<file path="src/rtl/uart_pkg.sv">
// Shared definitions for the UART transmit path: parity modes, serializer
// state encodings and the default bit period.
package uart_pkg;

    localparam int PAR_NONE = 0;
    localparam int PAR_EVEN = 1;
    localparam int PAR_ODD  = 2;

    // 100 MHz system clock at 115200 baud
    localparam int DEFAULT_CLKS_PER_BIT = 868;

    typedef enum logic [2:0] {
        S_IDLE,
        S_START,
        S_DATA,
        S_PARITY,
        S_STOP
    } tx_state_t;

endpackage

</file>
<file path="src/rtl/uart_fifo.sv">
// Synchronous FIFO with registered occupancy. Full/empty are decoded from the
// level register so pointers can wrap freely modulo DEPTH. A read in the same
// cycle never frees a slot for a write in that cycle (full gates the write).
module uart_fifo #(
    parameter int WIDTH = 8,
    parameter int DEPTH = 4
) (
    input  logic                         clk,
    input  logic                         rst,
    input  logic                         wr_en,
    input  logic [WIDTH-1:0]             wr_data,
    input  logic                         rd_en,
    output logic [WIDTH-1:0]             rd_data,
    output logic                         full,
    output logic                         empty,
    output logic [$clog2(DEPTH+1)-1:0]   level
);

    localparam int PTR_W = $clog2(DEPTH);
    localparam int LVL_W = $clog2(DEPTH+1);

    logic [WIDTH-1:0] mem [DEPTH];
    logic [PTR_W-1:0] wr_ptr;
    logic [PTR_W-1:0] rd_ptr;
    logic             wr_ok;
    logic             rd_ok;

    assign full    = (level == LVL_W'(DEPTH));
    assign empty   = (level == '0);
    assign wr_ok   = wr_en && !full;
    assign rd_ok   = rd_en && !empty;
    assign rd_data = mem[rd_ptr];

    // Storage array; flushing is done through the pointers, so no reset here
    always_ff @(posedge clk) begin
        if (wr_ok) mem[wr_ptr] <= wr_data;
    end

    // Pointer and occupancy bookkeeping
    always_ff @(posedge clk or negedge rst) begin
        if (!rst) begin
            wr_ptr <= '0;
            rd_ptr <= '0;
            level  <= '0;
        end else begin
            if (wr_ok) wr_ptr <= wr_ptr + 1'b1;
            if (rd_ok) rd_ptr <= rd_ptr + 1'b1;
            case ({wr_ok, rd_ok})
                2'b10:   level <= level + 1'b1;
                2'b01:   level <= level - 1'b1;
                default: level <= level;
            endcase
        end
    end

endmodule

</file>
<file path="src/rtl/uart_tx_gen.sv">
// Parametrised UART transmitter with a word FIFO in front of the serializer.
// Frames are sent back to back when words are queued: the last stop-bit cycle
// moves straight into the next start bit. The line is driven from a register
// loaded with the value belonging to the next state.
module uart_tx_gen
    import uart_pkg::*;
#(
    parameter int CLKS_PER_BIT = DEFAULT_CLKS_PER_BIT,
    parameter int DATA_W       = 8,
    parameter int PARITY       = PAR_NONE,
    parameter int STOP_BITS    = 1,
    parameter int FIFO_DEPTH   = 4
) (
    input  logic                               clk,
    input  logic                               rst,
    input  logic [DATA_W-1:0]                  tx_data,
    input  logic                               tx_valid,
    output logic                               tx_ready,
    output logic                               tx,
    output logic                               tx_busy,
    output logic [$clog2(FIFO_DEPTH+1)-1:0]    fifo_level
);

    localparam int CNT_W = $clog2(CLKS_PER_BIT);
    localparam int IDX_W = $clog2(DATA_W+1);

    tx_state_t          state, state_n;
    logic [CNT_W-1:0]   cnt, cnt_n;
    logic [IDX_W-1:0]   idx, idx_n;
    logic [DATA_W-1:0]  shreg, shreg_n;
    logic               par_bit, par_n;
    logic               tx_n;
    logic               busy_n;
    logic               bit_end;
    logic               pop;
    logic               fifo_full;
    logic               fifo_empty;
    logic [DATA_W-1:0]  fifo_rd_data;

    uart_fifo #(
        .WIDTH (DATA_W),
        .DEPTH (FIFO_DEPTH)
    ) u_fifo (
        .clk     (clk),
        .rst     (rst),
        .wr_en   (tx_valid),
        .wr_data (tx_data),
        .rd_en   (pop),
        .rd_data (fifo_rd_data),
        .full    (fifo_full),
        .empty   (fifo_empty),
        .level   (fifo_level)
    );

    assign tx_ready = !fifo_full;
    assign bit_end  = (cnt == CNT_W'(CLKS_PER_BIT-1));

    // Next-state, bit timing and shift-register control
    always_comb begin
        state_n = state;
        cnt_n   = bit_end ? '0 : cnt + 1'b1;
        idx_n   = idx;
        shreg_n = shreg;
        par_n   = par_bit;
        pop     = 1'b0;
        case (state)
            S_IDLE: begin
                cnt_n = '0;
                if (!fifo_empty) begin
                    state_n = S_START;
                    pop     = 1'b1;
                end
            end
            S_START: begin
                if (bit_end) begin
                    state_n = S_DATA;
                    idx_n   = '0;
                end
            end
            S_DATA: begin
                if (bit_end) begin
                    if (idx == IDX_W'(DATA_W-1)) begin
                        state_n = (PARITY != PAR_NONE) ? S_PARITY : S_STOP;
                        idx_n   = '0;
                    end else begin
                        idx_n   = idx + 1'b1;
                        shreg_n = shreg >> 1;
                    end
                end
            end
            S_PARITY: begin
                if (bit_end) begin
                    state_n = S_STOP;
                    idx_n   = '0;
                end
            end
            S_STOP: begin
                if (bit_end) begin
                    if (idx == IDX_W'(STOP_BITS-1)) begin
                        if (!fifo_empty) begin
                            state_n = S_START;
                            pop     = 1'b1;
                        end else begin
                            state_n = S_IDLE;
                        end
                    end else begin
                        idx_n = idx + 1'b1;
                    end
                end
            end
            default: state_n = S_IDLE;
        endcase
        // Popping a word loads the shifter and fixes the parity for the frame
        if (pop) begin
            shreg_n = fifo_rd_data;
            par_n   = (^fifo_rd_data) ^ (PARITY == PAR_ODD);
            idx_n   = '0;
            cnt_n   = '0;
        end
        case (state_n)
            S_START:  tx_n = 1'b0;
            S_DATA:   tx_n = shreg_n[0];
            S_PARITY: tx_n = par_n;
            default:  tx_n = 1'b1;
        endcase
        busy_n = (state_n != S_IDLE);
    end

    // Serializer state and registered line outputs
    always_ff @(posedge clk or negedge rst) begin
        if (!rst) begin
            state   <= S_IDLE;
            cnt     <= '0;
            idx     <= '0;
            shreg   <= '0;
            par_bit <= 1'b0;
            tx      <= 1'b1;
            tx_busy <= 1'b0;
        end else begin
            state   <= state_n;
            cnt     <= cnt_n;
            idx     <= idx_n;
            shreg   <= shreg_n;
            par_bit <= par_n;
            tx      <= tx_n;
            tx_busy <= busy_n;
        end
    end

endmodule

</file>
<file path="config.mk">
export PLATFORM = asap7
export DESIGN_NAME = uart_tx_gen
export DESIGN_NICKNAME = d
export VERILOG_FILES = /design/src/rtl/uart_pkg.sv /design/src/rtl/uart_fifo.sv /design/src/rtl/uart_tx_gen.sv
export SDC_FILE = /design/constraint.sdc
export NUM_CORES = 1
export LEC_CHECK = 0
export BUFFER_PORTS_ARGS = -buffer_cell BUFx2_ASAP7_75t_R
export CORE_ASPECT_RATIO = 1.1
export CORE_MARGIN = 1.2
export CORE_UTILIZATION = 35
export CORNER = BC
export DETAILED_ROUTE_END_ITERATION = 8
export MAX_ROUTING_LAYER = M5
export SYNTH_ARGS = -nofsm -noshare
export SYNTH_HDL_FRONTEND = slang
export SYNTH_SLANG_ARGS = --single-unit
</file>
<file path="constraint.sdc">
# times in ps, capacitances in fF
create_clock -name clk -period 210 [get_ports clk]
set_input_delay 52.5 -clock clk [delete_from_list [all_inputs] [get_ports clk]]
set_output_delay 52.5 -clock clk [all_outputs]
set_load 1 [all_outputs]
</file>
==> insert_results.sql, run 1 <==
INSERT INTO impl_metrics (metric_group, metric, value, unit) VALUES
('placement', 'place.detailed.hpwl', '721.2', 'um'),
('routing', 'drt-total-wl', '942', 'um'),
('timing', 'timing_worst_slew_pin_value', '95.70', 'ps'),
('worst_setup_path', 'regToRegEndpoint', 'par_bit', ''),
('layout', 'design.final.nets', '460', ''),
('placement', 'portBuffers', '16', ''),
('timing', 'clock.fmax', '4774', 'MHz'),
('timing', 'tns', '0', 'ps'),
('pwr', 'relative_contribution_of_combinational_cells_to_total_power', '0.369', ''),
('worst_setup_path', 'worstSetupPathType', 'reg2reg', ''),
('layout', 'finish.instance_area', '64.78', 'um2'),
('synthesis', 'synth.yosys.warnings', '1', ''),
('clock_tree', 'cts-buffers-inserted', '9', ''),
('clock_tree', 'clk_path_buf_depth', '2', ''),
('pwr', 'power.internal', '0.001160', 'W'),
('layout', 'layout.cells.non_filler', '552', ''),
('clock_tree', 'root_buffer', 'BUFx4_ASAP7_75t_R', ''),
('clock_tree', 'clk-insertion-delay-late', '48', 'ps'),
('timing', 'report.final.slew_viol_count', '0', ''),
('floorplan', 'rows', '49', ''),
('worst_setup_path', 'critPathArrivalTime', '244', 'ps'),
('synthesis', 'synth_async_sr_flop_share', '0.5224', ''),
('routing', 'routed_wire_length_per_instance', '1.707', 'um'),
('timing', 'hold_ws', '16.86', 'ps'),
('timing', 'post-route-min-period', '209.5', 'ps'),
('clock_tree', 'number_of_hold_buffers_added_after_cts', '0', ''),
('pwr', 'p_sw', '0.0006171', 'W'),
('pwr', 'max-vdd-ir-drop', '5.084', 'mV'),
('synthesis', 'postSynthAreaPerCell', '0.1519', 'um2'),
('layout', 'n_fill_cell', '769', ''),
('floorplan', 'die_width', '14.58', 'um'),
('worst_setup_path', 'r2r_start', 'u_fifo.rd_ptr[0]', ''),
('global_route', 'globalRoute.totalOverflow', '0', ''),
('floorplan', 'die_h', '15.80', 'um'),
('placement', 'placed_cells', '533', ''),
('routing', 'vias', '3501', ''),
('synthesis', 'postSynth.topFlopCell', 'DFFASRHQNx1_ASAP7_75t_R', ''),
('status', 'run_status', 'finished, final reports clean', ''),
('pwr', 'total_leakage_power', '37.36', 'nW'),
('clock_tree', 'sinks_on_clock_net', '67', ''),
('layout', 'synthToLayoutAreaGrowth', '13.43', '%'),
('synthesis', 'synth-seq-area-share', '0.3957', ''),
('pwr', 'power_frac_clock', '0.185', ''),
('worst_setup_path', 'worst-r2r-setup-slack', '0.5', 'ps'),
('worst_setup_path', 'critPathMaxFanout', '27', ''),
('worst_setup_path', 'critPathLaunchType', 'flop', ''),
('floorplan', 'fp.dieArea', '230.3', 'um2'),
('worst_setup_path', 'reg2reg_depth', '7', ''),
('global_route', 'first_global_vias', '3334', ''),
('placement', 'globalplace.congestion', '0.5645', ''),
('floorplan', 'floorplan.initialDensity', '0.3569', ''),
('pwr', 'power', '0.001778', 'W'),
('synthesis', 'yosysUniqueCellTypes', '41', ''),
('synthesis', 'yosys_register_bits', '67', ''),
('timing', 'clock-skew-final', '2.788', 'ps'),
('pwr', 'power_density', '27440', 'nW/um2'),
('timing', 'worst_slew_margin_rel', '0.7009', ''),
('timing', 'setup_viol', '0', ''),
('global_route', 'grtUsageTotal', '0.06854', ''),
('layout', 'diodes', '0', ''),
('floorplan', 'design.core.area', '160.0', 'um2'),
('placement', 'placed_area', '62.87', 'um2'),
('routing', 'drt_drc_violations_left', '0', ''),
('hold_path', 'hp-class', 'in2async', ''),
('routing', 'vias_per_cell', '6.342', ''),
('worst_setup_path', 'cp.required', '245', 'ps'),
('timing', 'grt_setup_unrepaired', 'yes', ''),
('routing', 'detailedRoute.firstPassIterationCount', '3', ''),
('pwr', 'power_frac_seq', '0.446', ''),
('worst_setup_path', 'timing.critical_path.to_type', 'flop', ''),
('clock_tree', 'clk_pin_slew_worst_paths', '19', 'ps');
==> synth_stat cells, types with 10 or more instances <==
cell type	instances	area, um2
NOR2x1_ASAP7_75t_R	34	2.974
AO21x1_ASAP7_75t_R	37	3.237
DFFHQNx1_ASAP7_75t_R	32	9.331
AND2x2_ASAP7_75t_R	30	2.624
OA21x2_ASAP7_75t_R	15	1.531
OR3x1_ASAP7_75t_R	17	1.487
AOI211x1_ASAP7_75t_R	15	2.624
DFFASRHQNx1_ASAP7_75t_R	35	13.27
AO211x2_ASAP7_75t_R	23	5.365
OA211x2_ASAP7_75t_R	10	1.166
NAND2x1_ASAP7_75t_R	13	1.137
AND3x1_ASAP7_75t_R	14	1.225
INVx1_ASAP7_75t_R	25	1.094
==> metal layers <==
layer / up-vias / wire length, um / global-route usage
M7: - / 0 / -
M6: 0 / 0 / -
M5: 0 / 27 / 0.02084
M4: 20 / 38 / 0.01478
M3: 97 / 481 / 0.1092
M2: 1952 / 394 / 0.1114
M1: 1432 / - / -
==> cells in the final DEF, fill, tap and decap left out, drive strengths merged, types with 2 or more instances in the layout <==
cell type / synthesis / final
OR4: 4 / 4
DFFASRHQN: 35 / 35
OA21: 15 / 15
AO211: 23 / 23
AND3: 14 / 14
BUF: 19 / 56
OAI22: 2 / 2
OR2: 5 / 5
AND4: 7 / 7
AOI211: 15 / 15
XNOR2: 9 / 9
INV: 27 / 34
AO21: 37 / 37
NAND2: 14 / 14
NOR2: 34 / 34
OR3: 18 / 18
AOI21: 9 / 9
OAI21: 5 / 5
TIEHI: 1 / 35
AND2: 31 / 31
DFFHQN: 32 / 32
OA211: 10 / 10
==> per-stage QoR <==
step             util  setup slack, ps
2_1_floorplan       -           0.1256
3_3_place_gp   0.3929            4.785
3_5_place_dp   0.3929            1.767
4_1_cts        0.4042          -0.4559
5_1_grt        0.4048           -7.822
6_report       0.4048           0.5297
==> registers in the layout (all words and copies together), names as in the netlist <==
name	flops
state	3
shreg	8
par_bit	1
idx	4
u_fifo.rd_ptr	2
u_fifo.mem	32
cnt	10
tx_busy	1
u_fifo.level	3
u_fifo.wr_ptr	2
tx	1
==> power by group through the flow <==
| stage | clock network, W | logic (W) | registers [W] |
|---|---|---|---|
| after floorplan | 0 | 0.000591 | 0.000791 |
| after global placement | 0 | 0.000629 | 0.000814 |
| after detailed placement | 0 | 0.000637 | 0.000814 |
| after CTS | 0.000334 | 0.000656 | 0.000793 |
| after global routing | 0.000349 | 0.000685 | 0.000803 |
| final | 0.000329 | 0.000656 | 0.000793 |
==> worst max-delay path: stages, from the launching register on <==
cell	delay, ps
DFFASRHQNx1_ASAP7_75t_R	48
BUFx6f_ASAP7_75t_R	21
INVx11_ASAP7_75t_R	14
AO211x2_ASAP7_75t_R	27
OA211x2_ASAP7_75t_R	22
OA211x2_ASAP7_75t_R	22
OA211x2_ASAP7_75t_R	20
OA31x2_ASAP7_75t_R	19
==> worst max-delay path by stage <==
stage | to | startpoint | slack (ps)
after global placement | par_bit | u_fifo.rd_ptr[0] | 5
final | par_bit | u_fifo.rd_ptr[0] | 0.5
after floorplan | cnt[9] | cnt[0] | 0.1
after CTS | par_bit | u_fifo.rd_ptr[0] | -0.5
after detailed placement | par_bit | u_fifo.rd_ptr[0] | 2
after global routing | par_bit | u_fifo.rd_ptr[0] | -8
==> final cells by class <==
type	instances	area share
Tie cell	35	0.02363
Inverter	27	0.02138
Multi-Input combinational cell	262	0.4718
Clock inverter	7	0.009903
Tap cell	98	0.04411
Sequential cell	67	0.3489
Timing Repair Buffer	47	0.06617
Clock buffer	9	0.01418
==> cells by family after synthesis <==
logic type / count (synthesis) / share of synthesized area
xor+xnor: 10 / 0.02834
buf+inv: 46 / 0.07046
flops: 67 / 0.3957
simple gates: 131 / 0.2124
other cells: 1 / 0.0007659
compound gates: 121 / 0.2923
==> what timing repair did <==
item                                    CTS  global route
setup buffers                             2             0
endpoints found under the hold margin     0             0
pin swaps                                 0             2
resized for setup                         1             3
gates cloned                              1             0
endpoints found under the setup margin    2             3
(Power assumes the default switching activity.)
==> run 2, diff against run 1 <==
--- a/config.mk
+++ b/config.mk
@@ -5,12 +5,12 @@
 export SDC_FILE = /design/constraint.sdc
 export NUM_CORES = 1
 export LEC_CHECK = 0
-export BUFFER_PORTS_ARGS = -buffer_cell BUFx2_ASAP7_75t_R
 export CORE_ASPECT_RATIO = 1.1
 export CORE_MARGIN = 1.2
 export CORE_UTILIZATION = 35
 export CORNER = BC
 export DETAILED_ROUTE_END_ITERATION = 8
+export DONT_BUFFER_PORTS = 1
 export MAX_ROUTING_LAYER = M5
 export SYNTH_ARGS = -nofsm -noshare
 export SYNTH_HDL_FRONTEND = slang
==> run 2 against run 1 <==
Net effect: the flow now finishes with violations (setup timing); cell count down 2.7%; first-iteration DRC count decreased by 11%; clock power is 3% higher; largest power group unchanged; via count decreased by 0.91%; design area is 1.8% lower; count of clock-buffer cells in the layout is 1 higher; register-to-register slack worse by 3 ps; flip-flop and latch count stayed put; global-route usage fell by 0.093 points.
==> insert_results.sql, run 2 (synthesis gave the netlist of run 1 again) <==
INSERT INTO impl_metrics (metric_group, metric, value, unit) VALUES
('layout', 'multi_input_comb_area', '30.50', 'um2'),
('placement', 'globalplace.congestion', '0.5561', ''),
('global_route', 'grt_pass1_wl', '1547', 'um'),
('worst_setup_path', 'worstSetupPathType', 'reg2reg', ''),
('floorplan', 'design.core.area', '160.0', 'um2'),
('routing', 'vias_per_cell', '6.460', ''),
('status', 'violations_in_the_final_reports', 'setup timing', ''),
('floorplan', 'floorplan.initialDensity', '0.3569', ''),
('worst_setup_path', 'reg2reg_depth', '7', ''),
('floorplan', 'ioPinCount', '17', ''),
('timing', 'grt_setup_unrepaired', 'yes', ''),
('global_route', 'first_global_vias', '3251', ''),
('worst_setup_path', 'worst-r2r-setup-slack', '-2', 'ps'),
('layout', 'largest_registers_in_the_final_layout', 'u_fifo.mem (32), cnt (10), shreg (8)', ''),
('pwr', 'power_density', '27620', 'nW/um2'),
('floorplan', 'die_width', '14.58', 'um'),
('routing', 'vias', '3469', ''),
('routing', 'drt_drc_violations_left', '0', ''),
('layout', 'drive_above_1_share', '0.3371', ''),
('hold_path', 'whs_path_depth', '1', ''),
('layout', 'n_fill_cell', '752', ''),
('layout', 'largest_reg_flops', '32', ''),
('worst_setup_path', 'critPathLaunchType', 'flop', ''),
('hold_path', 'hp-class', 'in2reg', ''),
('routing', 'wl_m4', '35', 'um'),
('global_route', 'grtUsageTotal', '0.06760', ''),
('clock_tree', 'clk-insertion-delay-late', '47', 'ps'),
('timing', 'clock.fmax', '4712', 'MHz'),
('routing', 'drt_iter0_markers', '42', ''),
('clock_tree', 'cts.htree.levels', '3', ''),
('global_route', 'globalRoute.totalOverflow', '0', ''),
('routing', 'wire_length_on_m3', '454', 'um'),
('routing', 'detail-route-antenna-nets', '0', ''),
('clock_tree', 'sinks_on_clock_net', '67', ''),
('timing', 'timing_worst_slew_pin_value', '116.0', 'ps'),
('run', 'maxCapViolations', '0', ''),
('timing', 'clock-skew-final', '3.008', 'ps'),
('timing', 'report.final.slew_viol_count', '0', ''),
('clock_tree', 'clock_tree_from_tritoncts', 'built', ''),
('worst_setup_path', 'critPathArrivalTime', '255', 'ps'),
('layout', 'highest_count_cells_in_the_layout_ignoring_fill_and_taps', 'AO21x1_ASAP7_75t_R (37), DFFASRHQNx1_ASAP7_75t_R (35), TIEHIx1_ASAP7_75t_R (35), NOR2x1_ASAP7_75t_R (34), DFFHQNx1_ASAP7_75t_R (32)', ''),
('clock_tree', 'clk_pin_slew_worst_paths', '18', 'ps'),
('clock_tree', 'cts-buffers-inserted', '9', ''),
('timing', 'finalCritPeriodShare', '1.011', ''),
('pwr', 'max-vdd-ir-drop', '5.338', 'mV'),
('routing', 'routed_wire_length_per_instance', '1.709', 'um'),
('timing', 'setup_viol', '1', ''),
('layout', 'design.final.nets', '445', ''),
('floorplan', 'rows', '49', ''),
('routing', 'detailedRoute.firstPassIterationCount', '3', ''),
('floorplan', 'fp.dieArea', '230.3', 'um2'),
('worst_setup_path', 'cp.required', '253', 'ps'),
('global_route', 'grt_start_max_net_pins', '36', ''),
('routing', 'm2Wirelength', '403', 'um'),
('timing', 'post-route-min-period', '212.2', 'ps'),
('placement', 'portBuffers', '0', ''),
('clock_tree', 'clk_path_buf_depth', '2', ''),
('floorplan', 'die_h', '15.80', 'um'),
('status', 'run_status', 'finished with violations', ''),
('layout', 'layout_commonest_cell', 'AO21x1_ASAP7_75t_R', ''),
('timing', 'hold_ws', '4.805', 'ps'),
('timing', 'worst_slew_margin_rel', '0.6375', ''),
('timing', 'setup_slack', '-2.209', 'ps'),
('layout', 'register_ranked_first_by_flip_flop_count', 'u_fifo.mem', ''),
('layout', 'synthToLayoutAreaGrowth', '11.36', '%'),
('placement', 'place.detailed.hpwl', '690.2', 'um'),
('layout', 'area_taken_by_flip_flops_and_latches', '22.60', 'um2'),
('clock_tree', 'root_buffer', 'BUFx4_ASAP7_75t_R', ''),
('pwr', 'total_leakage_power', '36.55', 'nW'),
('routing', 'drt-total-wl', '918', 'um'),
('worst_setup_path', 'timing.critical_path.to_type', 'flop', ''),
('timing', 'tns', '-2.209', 'ps'),
('layout', 'diodes', '0', ''),
('timing', 'finalHoldViolCount', '0', ''),
('worst_setup_path', 'critPathMaxFanout', '27', '');
[run 2: metrics by stage]
step	util	total power (W)	setup slack [ps]	cell area [um2]	std cells
detailed placement	0.3847	0.001427	-1.226	61.56	516
global placement	0.3847	0.001422	1.928	61.56	516
CTS	0.3958	0.001766	-1.495	63.34	534
global route	0.3974	0.001816	-8.633	63.60	537
floorplan	-	0.001382	0.1256	58.67	410
finish	0.3974	0.001756	-2.209	63.60	537
[run 2: worst paths after layout]
kind	startpoint	end
max	u_fifo.rd_ptr[0]	par_bit
min	tx_data[2]	u_fifo.mem[2][2]
max reg2reg	u_fifo.rd_ptr[0]	par_bit
min reg2reg	idx[2]	idx[2]
max in group asynchronous	rst	tx
min in group asynchronous	rst	idx[2]
[run 2: metal layers]
metal  share of wire  track usage
M5             0.026      0.01994
M4             0.038      0.01375
M3              0.49       0.1016
M6                 0            -
M2              0.44       0.1185
M7                 0            -
[run 2: cell type report]
| type | instances | share of cell area |
|---|---|---|
| clock buffers | 10 | 0.01811 |
| clock inverters | 6 | 0.007336 |
| inverters | 27 | 0.02132 |
| multi-input cells | 262 | 0.4796 |
| flip-flops and latches | 67 | 0.3553 |
| well taps | 98 | 0.04493 |
| tie cells | 35 | 0.02407 |
| repair buffers | 32 | 0.04929 |
[run 2: worst max-delay path: stages (launching register included)]
cell                     delay, ps
DFFASRHQNx1_ASAP7_75t_R         50
BUFx6f_ASAP7_75t_R              22
INVx11_ASAP7_75t_R              13
AOI211x1_ASAP7_75t_R            23
OA211x2_ASAP7_75t_R             31
AO211x2_ASAP7_75t_R             18
OA211x2_ASAP7_75t_R             27
OA31x2_ASAP7_75t_R              17
[run 2: power by group]
| group | switching, W | internal [W] | total, W |
|---|---|---|---|
| registers | 0.000137 | 0.000659 | 0.000796 |
| clock network | 0.000189 | 0.000150 | 0.000340 |
| logic | 0.000263 | 0.000357 | 0.000620 |
[run 2: timing repair]
item                                    in CTS  in global routing
endpoints found under the setup margin       1                  2
hold buffers                                 1                  0
resized for setup                            1                  0
setup buffers                                0                  3
endpoints found under the hold margin       35                  0
gates cloned                                 1                  0
pin swaps                                    3                  4
